===== config.mk =====
export PLATFORM = ihp-sg13g2
export DESIGN_NAME = pcie_tl_vc_scheduler_flat
export DESIGN_NICKNAME = d
export VERILOG_FILES = /design/src/rtl/pcie_tl_vc_scheduler_pkg.sv /design/src/rtl/pcie_tl_vc_scheduler_if.sv /design/src/rtl/pcie_tl_vc_scheduler_credit_cnt.sv /design/src/rtl/pcie_tl_vc_scheduler.sv /design/src/flat_wrapper.sv
export SDC_FILE = /design/constraint.sdc
export NUM_CORES = 1
export LEC_CHECK = 0
export ABC_AREA = 1
export BUFFER_PORTS_ARGS = -buffer_cell sg13g2_buf_2
export CAP_MARGIN = 20
export CORE_ASPECT_RATIO = 1.25
export CORE_MARGIN = 20
export CORE_UTILIZATION = 52
export DETAILED_ROUTE_END_ITERATION = 10
export PLACE_DENSITY = 0.95
export RECOVER_POWER = 25
export SLEW_MARGIN = 0
export SYNTH_ARGS = -nofsm -noshare
export SYNTH_HDL_FRONTEND = slang
export SYNTH_SLANG_ARGS = --single-unit
export TNS_END_PERCENT = 20

===== constraint.sdc =====
create_clock -name clk -period 4.1 [get_ports clk]
set_clock_uncertainty 0.15 [all_clocks]
set_input_delay 0.615 -clock clk [delete_from_list [all_inputs] [get_ports clk]]
set_output_delay 0.615 -clock clk [all_outputs]
set_load 0.005 [all_outputs]

===== src/rtl/pcie_tl_vc_scheduler_pkg.sv =====
// Shared types and constants for the PCIe TL VC scheduler.
// Holds TLP width, FSM state encoding and fmt decoding helper.
package PCIe_PKG;

  localparam int PCIe_TL_TLP_PACKET_SIZE = 224;
  localparam int CRD_W = 8;

  typedef enum logic {
    SERVE_VC0 = 1'b0,
    SERVE_VC1 = 1'b1
  } sched_state_t;

  function automatic logic tlp_has_data(input logic [2:0] fmt);
    return fmt[1];
  endfunction

endpackage


===== src/rtl/pcie_tl_vc_scheduler_if.sv =====
// FIFO, data-link and credit-return signals of the VC scheduler.
// master is the scheduler side, slave is the surrounding logic.
interface pcie_tl_vc_scheduler_if;
  import PCIe_PKG::*;

  logic                               vc0_empty_i;
  logic                               vc1_empty_i;
  logic [PCIe_TL_TLP_PACKET_SIZE-1:0] vc0_rdata_i;
  logic [PCIe_TL_TLP_PACKET_SIZE-1:0] vc1_rdata_i;
  logic                               vc0_rden_o;
  logic                               vc1_rden_o;
  logic                               tlp_valid_o;
  logic [PCIe_TL_TLP_PACKET_SIZE-1:0] tlp_o;
  logic                               tlp_ready_i;
  logic                               crd_ret_valid_i;
  logic                               crd_ret_vc_i;
  logic [3:0]                         crd_ret_hdr_i;
  logic [3:0]                         crd_ret_data_i;
  logic                               vc0_fc_valid_o;
  logic                               vc1_fc_valid_o;
  logic                               grant_vc_o;

  modport master (
    input  vc0_empty_i, vc1_empty_i,
    input  vc0_rdata_i, vc1_rdata_i,
    input  tlp_ready_i,
    input  crd_ret_valid_i, crd_ret_vc_i,
    input  crd_ret_hdr_i, crd_ret_data_i,
    output vc0_rden_o, vc1_rden_o,
    output tlp_valid_o, tlp_o, grant_vc_o,
    output vc0_fc_valid_o, vc1_fc_valid_o
  );

  modport slave (
    output vc0_empty_i, vc1_empty_i,
    output vc0_rdata_i, vc1_rdata_i,
    output tlp_ready_i,
    output crd_ret_valid_i, crd_ret_vc_i,
    output crd_ret_hdr_i, crd_ret_data_i,
    input  vc0_rden_o, vc1_rden_o,
    input  tlp_valid_o, tlp_o, grant_vc_o,
    input  vc0_fc_valid_o, vc1_fc_valid_o
  );

endinterface


===== src/rtl/pcie_tl_vc_scheduler_credit_cnt.sv =====
// Per-VC header/data credit counters.
// Consume on grant, add on return, saturate at the initial value.
module pcie_tl_vc_credit_cnt
  import PCIe_PKG::*;
#(
  parameter int INIT_HDR  = 16,
  parameter int INIT_DATA = 16
) (
  input  logic             clk,
  input  logic             rst,
  input  logic             take_hdr,
  input  logic             take_data,
  input  logic             ret_valid,
  input  logic [3:0]       ret_hdr,
  input  logic [3:0]       ret_data,
  output logic [CRD_W-1:0] hdr_crd,
  output logic [CRD_W-1:0] data_crd
);

  localparam logic [CRD_W:0] LIM_H = (CRD_W+1)'(INIT_HDR);
  localparam logic [CRD_W:0] LIM_D = (CRD_W+1)'(INIT_DATA);

  function automatic logic [CRD_W-1:0] next_crd(
    input logic [CRD_W-1:0] cur,
    input logic             take,
    input logic [3:0]       ret,
    input logic [CRD_W:0]   lim
  );
    logic [CRD_W:0] s;
    s = {1'b0, cur} - (CRD_W+1)'(take) + (CRD_W+1)'(ret);
    return (s > lim) ? lim[CRD_W-1:0] : s[CRD_W-1:0];
  endfunction

  logic [3:0] rh;
  logic [3:0] rd;

  assign rh = ret_valid ? ret_hdr  : 4'd0;
  assign rd = ret_valid ? ret_data : 4'd0;

  // credit registers: consume and return folded into one saturating update
  always_ff @(posedge clk) begin
    if (rst) begin
      hdr_crd  <= LIM_H[CRD_W-1:0];
      data_crd <= LIM_D[CRD_W-1:0];
    end else begin
      hdr_crd  <= next_crd(hdr_crd, take_hdr, rh, LIM_H);
      data_crd <= next_crd(data_crd, take_data, rd, LIM_D);
    end
  end

endmodule


===== src/rtl/pcie_tl_vc_scheduler.sv =====
// Weighted round-robin TLP scheduler across two virtual channels.
// Credit-gated FIFO heads feed a single registered output stage.
module pcie_tl_vc_scheduler
  import PCIe_PKG::*;
#(
  parameter int WEIGHT_VC0    = 3,
  parameter int WEIGHT_VC1    = 1,
  parameter int INIT_HDR_CRD  = 16,
  parameter int INIT_DATA_CRD = 16
) (
  input logic                    clk,
  input logic                    rst,
  pcie_tl_vc_scheduler_if.master bus
);

  localparam logic [3:0] W0 = 4'(WEIGHT_VC0);
  localparam logic [3:0] W1 = 4'(WEIGHT_VC1);

  sched_state_t     state;
  sched_state_t     state_n;
  logic [3:0]       cnt;
  logic [3:0]       cnt_n;
  logic             gnt;
  logic             gnt_vc;
  logic             load;
  logic             has0;
  logic             has1;
  logic             elig0;
  logic             elig1;
  logic [CRD_W-1:0] hdr0;
  logic [CRD_W-1:0] hdr1;
  logic [CRD_W-1:0] dat0;
  logic [CRD_W-1:0] dat1;

  assign has0  = tlp_has_data(bus.vc0_rdata_i[223:221]);
  assign has1  = tlp_has_data(bus.vc1_rdata_i[223:221]);
  assign elig0 = !bus.vc0_empty_i && (hdr0 != '0)
               && (!has0 || (dat0 != '0));
  assign elig1 = !bus.vc1_empty_i && (hdr1 != '0)
               && (!has1 || (dat1 != '0));
  assign load  = !bus.tlp_valid_o || bus.tlp_ready_i;

  // state register
  always_ff @(posedge clk) begin
    if (rst) begin
      state <= SERVE_VC0;
      cnt   <= '0;
    end else begin
      state <= state_n;
      cnt   <= cnt_n;
    end
  end

  // next state: serve current VC up to its weight, else steal a turn
  always_comb begin
    state_n = state;
    cnt_n   = cnt;
    gnt     = 1'b0;
    gnt_vc  = 1'b0;
    if (load && !rst) begin
      unique case (state)
        SERVE_VC0: begin
          if (elig0) begin
            gnt   = 1'b1;
            cnt_n = cnt + 4'd1;
            if (cnt_n >= W0) begin
              state_n = SERVE_VC1;
              cnt_n   = '0;
            end
          end else if (elig1) begin
            gnt     = 1'b1;
            gnt_vc  = 1'b1;
            state_n = SERVE_VC1;
            cnt_n   = 4'd1;
          end
        end
        SERVE_VC1: begin
          if (elig1) begin
            gnt    = 1'b1;
            gnt_vc = 1'b1;
            cnt_n  = cnt + 4'd1;
            if (cnt_n >= W1) begin
              state_n = SERVE_VC0;
              cnt_n   = '0;
            end
          end else if (elig0) begin
            gnt     = 1'b1;
            state_n = SERVE_VC0;
            cnt_n   = 4'd1;
          end
        end
        default: ;
      endcase
    end
  end

  // outputs: pop the granted FIFO in the same cycle
  always_comb begin
    bus.vc0_rden_o = gnt && !gnt_vc;
    bus.vc1_rden_o = gnt && gnt_vc;
  end

  // output stage: load on free slot, hold while stalled
  always_ff @(posedge clk) begin
    if (rst) begin
      bus.tlp_valid_o <= 1'b0;
      bus.tlp_o       <= '0;
      bus.grant_vc_o  <= 1'b0;
    end else if (load) begin
      bus.tlp_valid_o <= gnt;
      if (gnt) begin
        bus.tlp_o      <= gnt_vc ? bus.vc1_rdata_i : bus.vc0_rdata_i;
        bus.grant_vc_o <= gnt_vc;
      end
    end
  end

  assign bus.vc0_fc_valid_o = (hdr0 != '0);
  assign bus.vc1_fc_valid_o = (hdr1 != '0);

  pcie_tl_vc_credit_cnt #(
    .INIT_HDR  (INIT_HDR_CRD),
    .INIT_DATA (INIT_DATA_CRD)
  ) u_crd0 (
    .clk       (clk),
    .rst       (rst),
    .take_hdr  (bus.vc0_rden_o),
    .take_data (bus.vc0_rden_o && has0),
    .ret_valid (bus.crd_ret_valid_i && !bus.crd_ret_vc_i),
    .ret_hdr   (bus.crd_ret_hdr_i),
    .ret_data  (bus.crd_ret_data_i),
    .hdr_crd   (hdr0),
    .data_crd  (dat0)
  );

  pcie_tl_vc_credit_cnt #(
    .INIT_HDR  (INIT_HDR_CRD),
    .INIT_DATA (INIT_DATA_CRD)
  ) u_crd1 (
    .clk       (clk),
    .rst       (rst),
    .take_hdr  (bus.vc1_rden_o),
    .take_data (bus.vc1_rden_o && has1),
    .ret_valid (bus.crd_ret_valid_i && bus.crd_ret_vc_i),
    .ret_hdr   (bus.crd_ret_hdr_i),
    .ret_data  (bus.crd_ret_data_i),
    .hdr_crd   (hdr1),
    .data_crd  (dat1)
  );

endmodule


===== src/flat_wrapper.sv =====
// flat-port wrapper written by rule: the top's interface ports become plain ports
module pcie_tl_vc_scheduler_flat import PCIe_PKG::*;
#(
  parameter int WEIGHT_VC0    = 3,
  parameter int WEIGHT_VC1    = 1,
  parameter int INIT_HDR_CRD  = 16,
  parameter int INIT_DATA_CRD = 16
)
  (clk, rst, bus_vc0_empty_i, bus_vc1_empty_i, bus_vc0_rdata_i, bus_vc1_rdata_i, bus_tlp_ready_i, bus_crd_ret_valid_i, bus_crd_ret_vc_i, bus_crd_ret_hdr_i, bus_crd_ret_data_i, bus_vc0_rden_o, bus_vc1_rden_o, bus_tlp_valid_o, bus_tlp_o, bus_grant_vc_o, bus_vc0_fc_valid_o, bus_vc1_fc_valid_o);
  pcie_tl_vc_scheduler_if bus_i ();
  input logic clk;
  input logic rst;
  input wire logic [$bits(bus_i.vc0_empty_i)-1:0] bus_vc0_empty_i;
  input wire logic [$bits(bus_i.vc1_empty_i)-1:0] bus_vc1_empty_i;
  input wire logic [$bits(bus_i.vc0_rdata_i)-1:0] bus_vc0_rdata_i;
  input wire logic [$bits(bus_i.vc1_rdata_i)-1:0] bus_vc1_rdata_i;
  input wire logic [$bits(bus_i.tlp_ready_i)-1:0] bus_tlp_ready_i;
  input wire logic [$bits(bus_i.crd_ret_valid_i)-1:0] bus_crd_ret_valid_i;
  input wire logic [$bits(bus_i.crd_ret_vc_i)-1:0] bus_crd_ret_vc_i;
  input wire logic [$bits(bus_i.crd_ret_hdr_i)-1:0] bus_crd_ret_hdr_i;
  input wire logic [$bits(bus_i.crd_ret_data_i)-1:0] bus_crd_ret_data_i;
  output wire logic [$bits(bus_i.vc0_rden_o)-1:0] bus_vc0_rden_o;
  output wire logic [$bits(bus_i.vc1_rden_o)-1:0] bus_vc1_rden_o;
  output wire logic [$bits(bus_i.tlp_valid_o)-1:0] bus_tlp_valid_o;
  output wire logic [$bits(bus_i.tlp_o)-1:0] bus_tlp_o;
  output wire logic [$bits(bus_i.grant_vc_o)-1:0] bus_grant_vc_o;
  output wire logic [$bits(bus_i.vc0_fc_valid_o)-1:0] bus_vc0_fc_valid_o;
  output wire logic [$bits(bus_i.vc1_fc_valid_o)-1:0] bus_vc1_fc_valid_o;
  assign bus_i.vc0_empty_i = bus_vc0_empty_i;
  assign bus_i.vc1_empty_i = bus_vc1_empty_i;
  assign bus_i.vc0_rdata_i = bus_vc0_rdata_i;
  assign bus_i.vc1_rdata_i = bus_vc1_rdata_i;
  assign bus_i.tlp_ready_i = bus_tlp_ready_i;
  assign bus_i.crd_ret_valid_i = bus_crd_ret_valid_i;
  assign bus_i.crd_ret_vc_i = bus_crd_ret_vc_i;
  assign bus_i.crd_ret_hdr_i = bus_crd_ret_hdr_i;
  assign bus_i.crd_ret_data_i = bus_crd_ret_data_i;
  assign bus_vc0_rden_o = bus_i.vc0_rden_o;
  assign bus_vc1_rden_o = bus_i.vc1_rden_o;
  assign bus_tlp_valid_o = bus_i.tlp_valid_o;
  assign bus_tlp_o = bus_i.tlp_o;
  assign bus_grant_vc_o = bus_i.grant_vc_o;
  assign bus_vc0_fc_valid_o = bus_i.vc0_fc_valid_o;
  assign bus_vc1_fc_valid_o = bus_i.vc1_fc_valid_o;
  pcie_tl_vc_scheduler #(.WEIGHT_VC0(WEIGHT_VC0), .WEIGHT_VC1(WEIGHT_VC1), .INIT_HDR_CRD(INIT_HDR_CRD), .INIT_DATA_CRD(INIT_DATA_CRD)) u_core (.clk(clk), .rst(rst), .bus(bus_i));
endmodule

===== ihp-sg13g2_excerpts/config.mk =====
# Some lines of ihp-sg13g2/config.mk
# The design's config.mk overrides what is set with ?=.
export DONT_USE_CELLS += \
sg13g2_lgcp_1 \
sg13g2_sighold \
sg13g2_slgcp_1 \
sg13g2_dfrbp_2
export MIN_ROUTING_LAYER    ?= Metal2
export MAX_ROUTING_LAYER    ?= Metal5

===== ihp-sg13g2_excerpts/tech.lef =====
# Some lines of ihp-sg13g2/lef/sg13g2_tech.lef
LAYER Metal2
  TYPE ROUTING ;
  DIRECTION VERTICAL ;
  PITCH 0.48 ;
  WIDTH 0.20 ;
END Metal2
LAYER Metal3
  TYPE ROUTING ;
  DIRECTION HORIZONTAL ;
  PITCH 0.42 ;
  WIDTH 0.20 ;
END Metal3
LAYER Metal4
  TYPE ROUTING ;
  DIRECTION VERTICAL ;
  PITCH 0.48 ;
  WIDTH 0.20 ;
END Metal4
LAYER Metal5
  TYPE ROUTING ;
  DIRECTION HORIZONTAL ;
  PITCH 0.42 ;
  WIDTH 0.20 ;
END Metal5
# Some lines of ihp-sg13g2/lef/sg13g2_stdcell.lef
SITE CoreSite
  CLASS CORE ;
  SIZE 0.48 BY 3.78 ;
END CoreSite

===== ihp-sg13g2_excerpts/setRC.tcl =====
# Some lines of ihp-sg13g2/setRC.tcl
# Resistance in kohm and capacitance in pF, per um of wire. Final timing uses extracted values instead.
set_layer_rc -layer Metal2 -resistance 2.53519E-03 -capacitance 1.69121E-04
set_layer_rc -layer Metal3 -resistance 1.54329E-03 -capacitance 1.82832E-04
set_layer_rc -layer Metal4 -resistance 6.31424E-04 -capacitance 1.66454E-04
set_layer_rc -layer Metal5 -resistance 6.84051E-04 -capacitance 8.57431E-05
set_wire_rc -signal -resistance 2.07259E-03 -capacitance 1.73072E-04
set_wire_rc -clock -resistance 2.48603E-03 -capacitance 1.44812E-04

===== ihp-sg13g2_excerpts/cells.lib =====
/* Parts of the Liberty data used for synthesis and timing (excerpt, values as in the source).
   Cells: for some kinds of gate, the type with the most total area after synthesis. It also covers
   part of the worst setup path after layout. Some of that path's arcs have their delay table, in
   full. Everything else is left out. */
/* ihp-sg13g2/lib/sg13g2_stdcell_typ_1p20V_25C.lib */
library (sg13g2_stdcell_typ_1p20V_25C) {
  delay_model : table_lookup;
  capacitive_load_unit (1,pf);
  leakage_power_unit : "1pW";
  time_unit : "1ns";
  voltage_unit : "1V";
  nom_temperature : 25;
  nom_voltage : 1.2;
  operating_conditions (sg13g2_stdcell_typ_1p20V_25C) {
    process : 1;
    temperature : 25;
    voltage : 1.2;
  }
  lu_table_template (TIMING_DELAY_7x7ds1) {
    variable_1 : input_net_transition;
    variable_2 : total_output_net_capacitance;
  }
  cell (sg13g2_a22oi_1) {
    area : 10.8486;
    cell_leakage_power : 138.865;
    pin (Y) {
      direction : "output";
      function : "!((A1*A2)+(B1*B2))";
    }
    pin (A1) {
      direction : "input";
      capacitance : 0.00310361;
    }
    pin (A2) {
      direction : "input";
      capacitance : 0.00309569;
    }
    pin (B1) {
      direction : "input";
      capacitance : 0.00303787;
    }
    pin (B2) {
      direction : "input";
      capacitance : 0.00301539;
    }
  }
  cell (sg13g2_dfrbpq_1) {
    area : 48.9888;
    cell_leakage_power : 510.516;
    pin (Q) {
      direction : "output";
      function : "IQ";
      timing () {
        related_pin : "CLK";
        timing_sense : non_unate;
        timing_type : rising_edge;
        cell_fall (TIMING_DELAY_7x7ds1) {
          index_1 ("0.0186, 0.0966, 0.174, 0.3294, 0.6408, 1.263, 2.5074");
          index_2 ("0.001, 0.0234, 0.039, 0.0648, 0.108, 0.18, 0.3");
          values ( \
            "0.154285, 0.209118, 0.243731, 0.300859, 0.396453, 0.555453, 0.820278", \
            "0.191894, 0.246853, 0.281603, 0.338701, 0.434144, 0.593605, 0.857955", \
            "0.217177, 0.272107, 0.306819, 0.363899, 0.459339, 0.618299, 0.883161", \
            "0.253708, 0.308658, 0.343414, 0.400468, 0.495945, 0.654813, 0.919667", \
            "0.304544, 0.359502, 0.394272, 0.451322, 0.546755, 0.705678, 0.97054", \
            "0.373717, 0.428682, 0.463415, 0.520528, 0.615938, 0.774976, 1.03977", \
            "0.460282, 0.51517, 0.549932, 0.607023, 0.702482, 0.861511, 1.12629" \
          );
        }
      }
    }
    pin (CLK) {
      direction : "input";
      capacitance : 0.00276968;
    }
    pin (D) {
      direction : "input";
      capacitance : 0.00141962;
    }
    pin (RESET_B) {
      direction : "input";
      capacitance : 0.00508666;
    }
    ff (IQ,IQN) {
      clear : "RESET_B'";
      clocked_on : "CLK";
      next_state : "D";
    }
  }
  cell (sg13g2_nand2_1) {
    area : 7.2576;
    cell_leakage_power : 81.2456;
    pin (Y) {
      direction : "output";
      function : "!(A*B)";
    }
    pin (A) {
      direction : "input";
      capacitance : 0.00288593;
    }
    pin (B) {
      direction : "input";
      capacitance : 0.00297812;
    }
  }
  cell (sg13g2_nor2_1) {
    area : 7.2576;
    pin (Y) {
      direction : "output";
      function : "!(A+B)";
      timing () {
        related_pin : "B";
        timing_sense : negative_unate;
        timing_type : combinational;
        cell_rise (TIMING_DELAY_7x7ds1) {
          index_1 ("0.0186, 0.0966, 0.174, 0.3294, 0.6408, 1.263, 2.5074");
          index_2 ("0.001, 0.0234, 0.039, 0.0648, 0.108, 0.18, 0.3");
          values ( \
            "0.0354437, 0.167884, 0.257977, 0.406183, 0.654438, 1.06774, 1.75696", \
            "0.0583183, 0.203188, 0.293381, 0.442158, 0.690831, 1.10461, 1.79402", \
            "0.0706742, 0.236449, 0.327929, 0.476635, 0.725244, 1.14, 1.82824", \
            "0.0875366, 0.294866, 0.395804, 0.54924, 0.798443, 1.21217, 1.90141", \
            "0.110238, 0.382659, 0.507416, 0.682432, 0.944948, 1.36212, 2.05097", \
            "0.139966, 0.503209, 0.664244, 0.885028, 1.19355, 1.64636, 2.34522", \
            "0.178398, 0.659607, 0.878351, 1.16965, 1.5666, 2.11326, 2.89652" \
          );
        }
      }
    }
    pin (A) {
      direction : "input";
      capacitance : 0.00304068;
    }
    pin (B) {
      direction : "input";
      capacitance : 0.00291906;
    }
  }
  cell (sg13g2_o21ai_1) {
    area : 9.072;
    cell_leakage_power : 126.64;
    pin (Y) {
      direction : "output";
      function : "!((A1+A2)*B1)";
    }
    pin (A1) {
      direction : "input";
      capacitance : 0.00337155;
    }
    pin (A2) {
      direction : "input";
      capacitance : 0.0033406;
    }
    pin (B1) {
      direction : "input";
      capacitance : 0.00320963;
    }
  }
}

---- Use of the excerpt's cells after synthesis ----
instances and area
  cell              count  area (um^2)
  dfrbpq_1          261    12,786.1
  nand2_1           311    2,257.1
  a22oi_1           182    1,974.4
  o21ai_1           93     843.7
  nor2_1            75     544.3
  other types (25)  588    5,356.1
  all cells         1,510  23,761.8

---- Cell delays on the worst setup path of the routed design ----
With extracted wires. A load is pins plus wire; the timer also models wire resistance, so a delay can differ from the table's value at that load.
start of the path
  kind .................................... reg2reg
  launch clock arrival .................... 0.3064 ns
arc by arc
  cell      pins      transitions   input wire delay (ns)  input slew (ns)  load (pF)  cell delay (ns)
  dfrbpq_1  CLK -> Q  rise -> fall  0.0000                 0.0261           0.0268     0.2200
  nor2_2    A -> Y    fall -> rise  0.0005                 0.0879           0.0074     0.0812
  nand2_1   B -> Y    rise -> fall  0.0000                 0.0551           0.0048     0.0632
  nor2_1    B -> Y    fall -> rise  0.0000                 0.0448           0.0243     0.1845
  nor2_2    B -> Y    rise -> fall  0.0006                 0.2115           0.0112     0.0835
  nand2_1   A -> Y    fall -> rise  0.0001                 0.0579           0.0172     0.0875
  nor2_2    B -> Y    rise -> fall  0.0001                 0.0838           0.0100     0.0536
  nor2_2    B -> Y    fall -> rise  0.0001                 0.0410           0.0090     0.0628
  buf_1     A -> X    rise -> rise  0.0001                 0.0594           0.0449     0.1925
  buf_1     A -> X    rise -> rise  0.0004                 0.1876           0.0456     0.2349
  o21ai_1   B1 -> Y   rise -> fall  0.0003                 0.1911           0.0140     0.1453
  nor2b_1   B_N -> Y  fall -> fall  0.0002                 0.1198           0.0104     0.1218
  nor2_1    B -> Y    fall -> rise  0.0001                 0.0614           0.0098     0.1027
  nand2_1   A -> Y    rise -> fall  0.0001                 0.1010           0.0035     0.0665
  nand2_1   A -> Y    fall -> rise  0.0000                 0.0466           0.0111     0.0625
  nand2_1   A -> Y    rise -> fall  0.0001                 0.0616           0.0058     0.0650
  nand2_1   A -> Y    fall -> rise  0.0000                 0.0505           0.0097     0.0597
  nand2_1   A -> Y    rise -> fall  0.0001                 0.0586           0.0039     0.0553
  nand2_1   A -> Y    fall -> rise  0.0000                 0.0454           0.0194     0.0886
  nand3_1   A -> Y    rise -> fall  0.0002                 0.0934           0.0040     0.0883
  nand2_1   A -> Y    fall -> rise  0.0000                 0.0686           0.0079     0.0602
  xor2_1    B -> X    rise -> rise  0.0001                 0.0494           0.0119     0.1499
  nand2_2   B -> Y    rise -> fall  0.0002                 0.1259           0.0228     0.1190
  nor3_1    B -> Y    fall -> rise  0.0006                 0.0872           0.0046     0.1260
end of the path
  arrival time ............................ 2.8848 ns
  required time ........................... 4.1169 ns
  slack ................................... 1.2321 ns

==> reports/qor.yml <==
global_routing:
  grt-ovfl-total: 0
  grt_max_degree: 9
  grt_usage: 0.1740
  grt_first_pass_wirelength_um: 125000
  antenna_found_initial: 0
  grt_pass1_vias: 15210
worst_setup_path:
  cp-end-kind: "register"
  crit_top_cell: "nand2_1"
  critPathKind: "reg -> reg"
  reg2reg_setup_slack_ps: 1230
  slowest_delay_ps: 230
  cp.arrival_ps: 2880
  worstPathMaxFanout: 8
  critPathLaunchType: "register"
  slowest_stage: "buf_1"
  crit_chain: "nor2_2, nand2_1, nor2_1, nor2_2, nand2_1, nor2_2, nor2_2, buf_1, buf_1, o21ai_1, nor2b_1, nor2_1, nand2_1, nand2_1, nand2_1, nand2_1, nand2_1, nand2_1, nand3_1, nand2_1, xor2_1, nand2_2, nor3_1"
  required_ps: 4120
run:
  drv_cap: 0
detailed_routing:
  first_pass_iters: 5
  ant_nets: 0
  first_iter_violations: 1812
  vias: 16360
  totalWireLength_um: 89430
  post_drt_wl_per_cell_um: 34.80
  viasPerCell: 6.367
  drc: 0
floorplanning:
  io_pins: 693
  coreArea_um2: 44770
  num_rows: 62
  start_util: 0.5309
  die_area_um2: 64520
  die_h_um: 279.0
  n_tap_cell: 0
  die_w_um: 231.2
synthesis:
  yosysWarnings: 1
  ys_types: 30
  syn_area_um2: 23770
  avgSynthCellArea_um2: 15.74
  syn_inst: 1510
  ys_seq_area_frac: 0.5381
  synth_seq_cells: 261
status:
  status: "finished clean"
clock_tree:
  clk_path_buf_depth: 3
  holdBufCountCts: 0
  cts_buffers: 42
  clk_pin_slew_ps: 30
  clk_latency_ps: 310
  htreeDepth: 3
  cts_setup_buffers: 0
  cts_resized: 0
  cts_tree: "built"
  cts-root-buf: "buf_8"
  cts.sinks: 261
power_and_ir_drop:
  pwr-share-comb: 0.129
  p_seq_frac: 0.533
  p_int_mw: 5.662
  swShare: 0.2023
  clkPwrFrac: 0.338
  p_per_area_nw_per_um2: 207.9
  cellLeakagePower_nw: 948.3
  p_switching_mw: 1.436
  ir_drop_uv: 3480
layout:
  fill_cells: 1749
  antenna_cells: 0
  mostFrequentLayoutCell: "buf_2"
  area_delta_synth_final_pct: 43.66
  utilization: 0.7626
  drive_gt1_frac: 0.2591
  nets: 3027
  layout_common_cells: "buf_2, nand2_1, buf_1"
  fin_area_um2: 34150
place:
  place_area_um2: 32310
  dp_slack_ps: 1002
  dp_hpwl_um: 71600
  place_congestion: 0.6795
  port_buffers: 692
timing:
  setup-violations-final: 0
  hold_violations: 0
  fin_setup_tns_ps: 0
  maxSlewViolCount: 0
  timing.hold.ws_ps: 146.7
  worstMarginPinSlew_ps: 321.2
  max_freq_ghz: 0.3487
  fin_crit_sh: 0.6995
  rsz0062_at_grt: "false"
  drv_fanout: 0
  worst_slack_ps: 1232
  relSlewSlack: 0.8719
  min_period_ps: 2868
hold_path:
  hp-class: "reg -> reg"
==> power groups by stage <==
| stage | registers (mW) | logic (mW) | clock network (mW) |
|---|---|---|---|
| 6_report | 3.78 | 0.914 | 2.40 |
| 5_1_grt | 3.79 | 0.984 | 2.47 |
| 4_1_cts | 3.78 | 0.907 | 2.39 |
| 3_5_place_dp | 3.80 | 0.884 | 0 |
| 3_3_place_gp | 3.79 | 0.844 | 0 |
| 2_1_floorplan | 3.79 | 0.413 | 0 |
==> worst max-delay path: cells and delay by family, from the launching register on <==
family / cells / cell delay [ps]
buf+inv: 2 / 420
compound gates: 1 / 150
simple gates: 19 / 1630
xor+xnor: 1 / 150
flops: 1 / 220
==> Yosys cell counts <==
library cell,instances,area [um2]
nor2b_1,15,136.1
buf_1,105,762.0
a21o_1,4,50.80
inv_2,1,7.258
nand2_1,311,2257
nand2b_1,15,136.1
nand3_1,82,743.9
nor3_1,19,172.4
nand4_1,4,43.55
inv_1,51,277.6
a21oi_1,195,1769
and2_1,2,18.14
a21oi_2,2,29.03
a22oi_1,182,1974
o21ai_1,93,843.7
inv_4,1,10.89
nand2_2,23,250.4
buf_4,3,43.55
buf_8,1,23.59
nor3_2,2,32.66
nor2_1,75,544.3
nor2b_2,1,12.70
dfrbpq_1,261,12790
buf_2,1,9.072
nor2_2,12,130.6
xor2_1,11,159.7
tiehi,1,7.258
xnor2_1,35,508.0
tielo,1,7.258
nand2b_2,1,14.52
==> logic make-up (layout without fill, tap and decap cells) <==
kind of cell,Yosys count,after routing,synth area share
AOI/OAI and AO/OA,476,476,0.1964
buffers and inverters,163,952,0.04772
DFF,261,261,0.5381
xor gates and xnor gates,46,46,0.02810
and+or+nand+nor,562,562,0.1891
other,2,273,0.0006109
==> worst paths after layout <==
check | start | to | cells past startpoint
max | u_core.u_crd0.hdr_crd[4]$_SDFF_PP1_ | u_core.u_crd1.hdr_crd[3]$_SDFF_PP0_ | 23
min | u_core.bus.tlp_o[54]$_SDFFE_PP0P_ | u_core.bus.tlp_o[54]$_SDFFE_PP0P_ | 2
max reg2reg | u_core.u_crd0.hdr_crd[4]$_SDFF_PP1_ | u_core.u_crd1.hdr_crd[3]$_SDFF_PP0_ | 23
min reg2reg | u_core.bus.tlp_o[54]$_SDFFE_PP0P_ | u_core.bus.tlp_o[54]$_SDFFE_PP0P_ | 2
==> stage by stage <==
| step | total power [mW] | cells |
|---|---|---|
| 2_1_floorplan | 4.201 | 1781 |
| 3_3_place_gp | 4.638 | 2520 |
| 3_5_place_dp | 4.687 | 2520 |
| 4_1_cts | 7.079 | 2570 |
| 5_1_grt | 7.248 | 2570 |
| 6_report | 7.098 | 2570 |
==> cell type report <==
cell class | count | area (um2) | share of cell area
sequential | 261 | 12790 | 0.3745
clock buffer | 50 | 2050 | 0.06005
tie | 273 | 1981 | 0.05803
timing repair buffer | 849 | 7205 | 0.2110
inverter | 53 | 295.7 | 0.008661
multi-input combinational | 1084 | 9827 | 0.2878
==> flip-flops by register name, indices dropped and copies added (netlist names) <==
register / cells
u_core.u_crd1.data_crd: 8
u_core.u_crd0.data_crd: 8
u_core.u_crd1.hdr_crd: 8
u_core.state: 1
u_core.cnt: 2
u_core.bus.grant_vc_o: 1
u_core.bus.tlp_o: 224
u_core.u_crd0.hdr_crd: 8
u_core.bus.tlp_valid_o: 1
==> metal layers <==
metal   wire (um)  up-vias  part of all wire  track usage
Metal1          -     7282                 -            -
Metal2      43310     7704              0.48       0.4524
Metal3      35210     1341              0.39       0.2392
Metal4      10680       36              0.12      0.03323
Metal5        231        -            0.0026    0.0005862
Power figures use the tool's default switching activity.
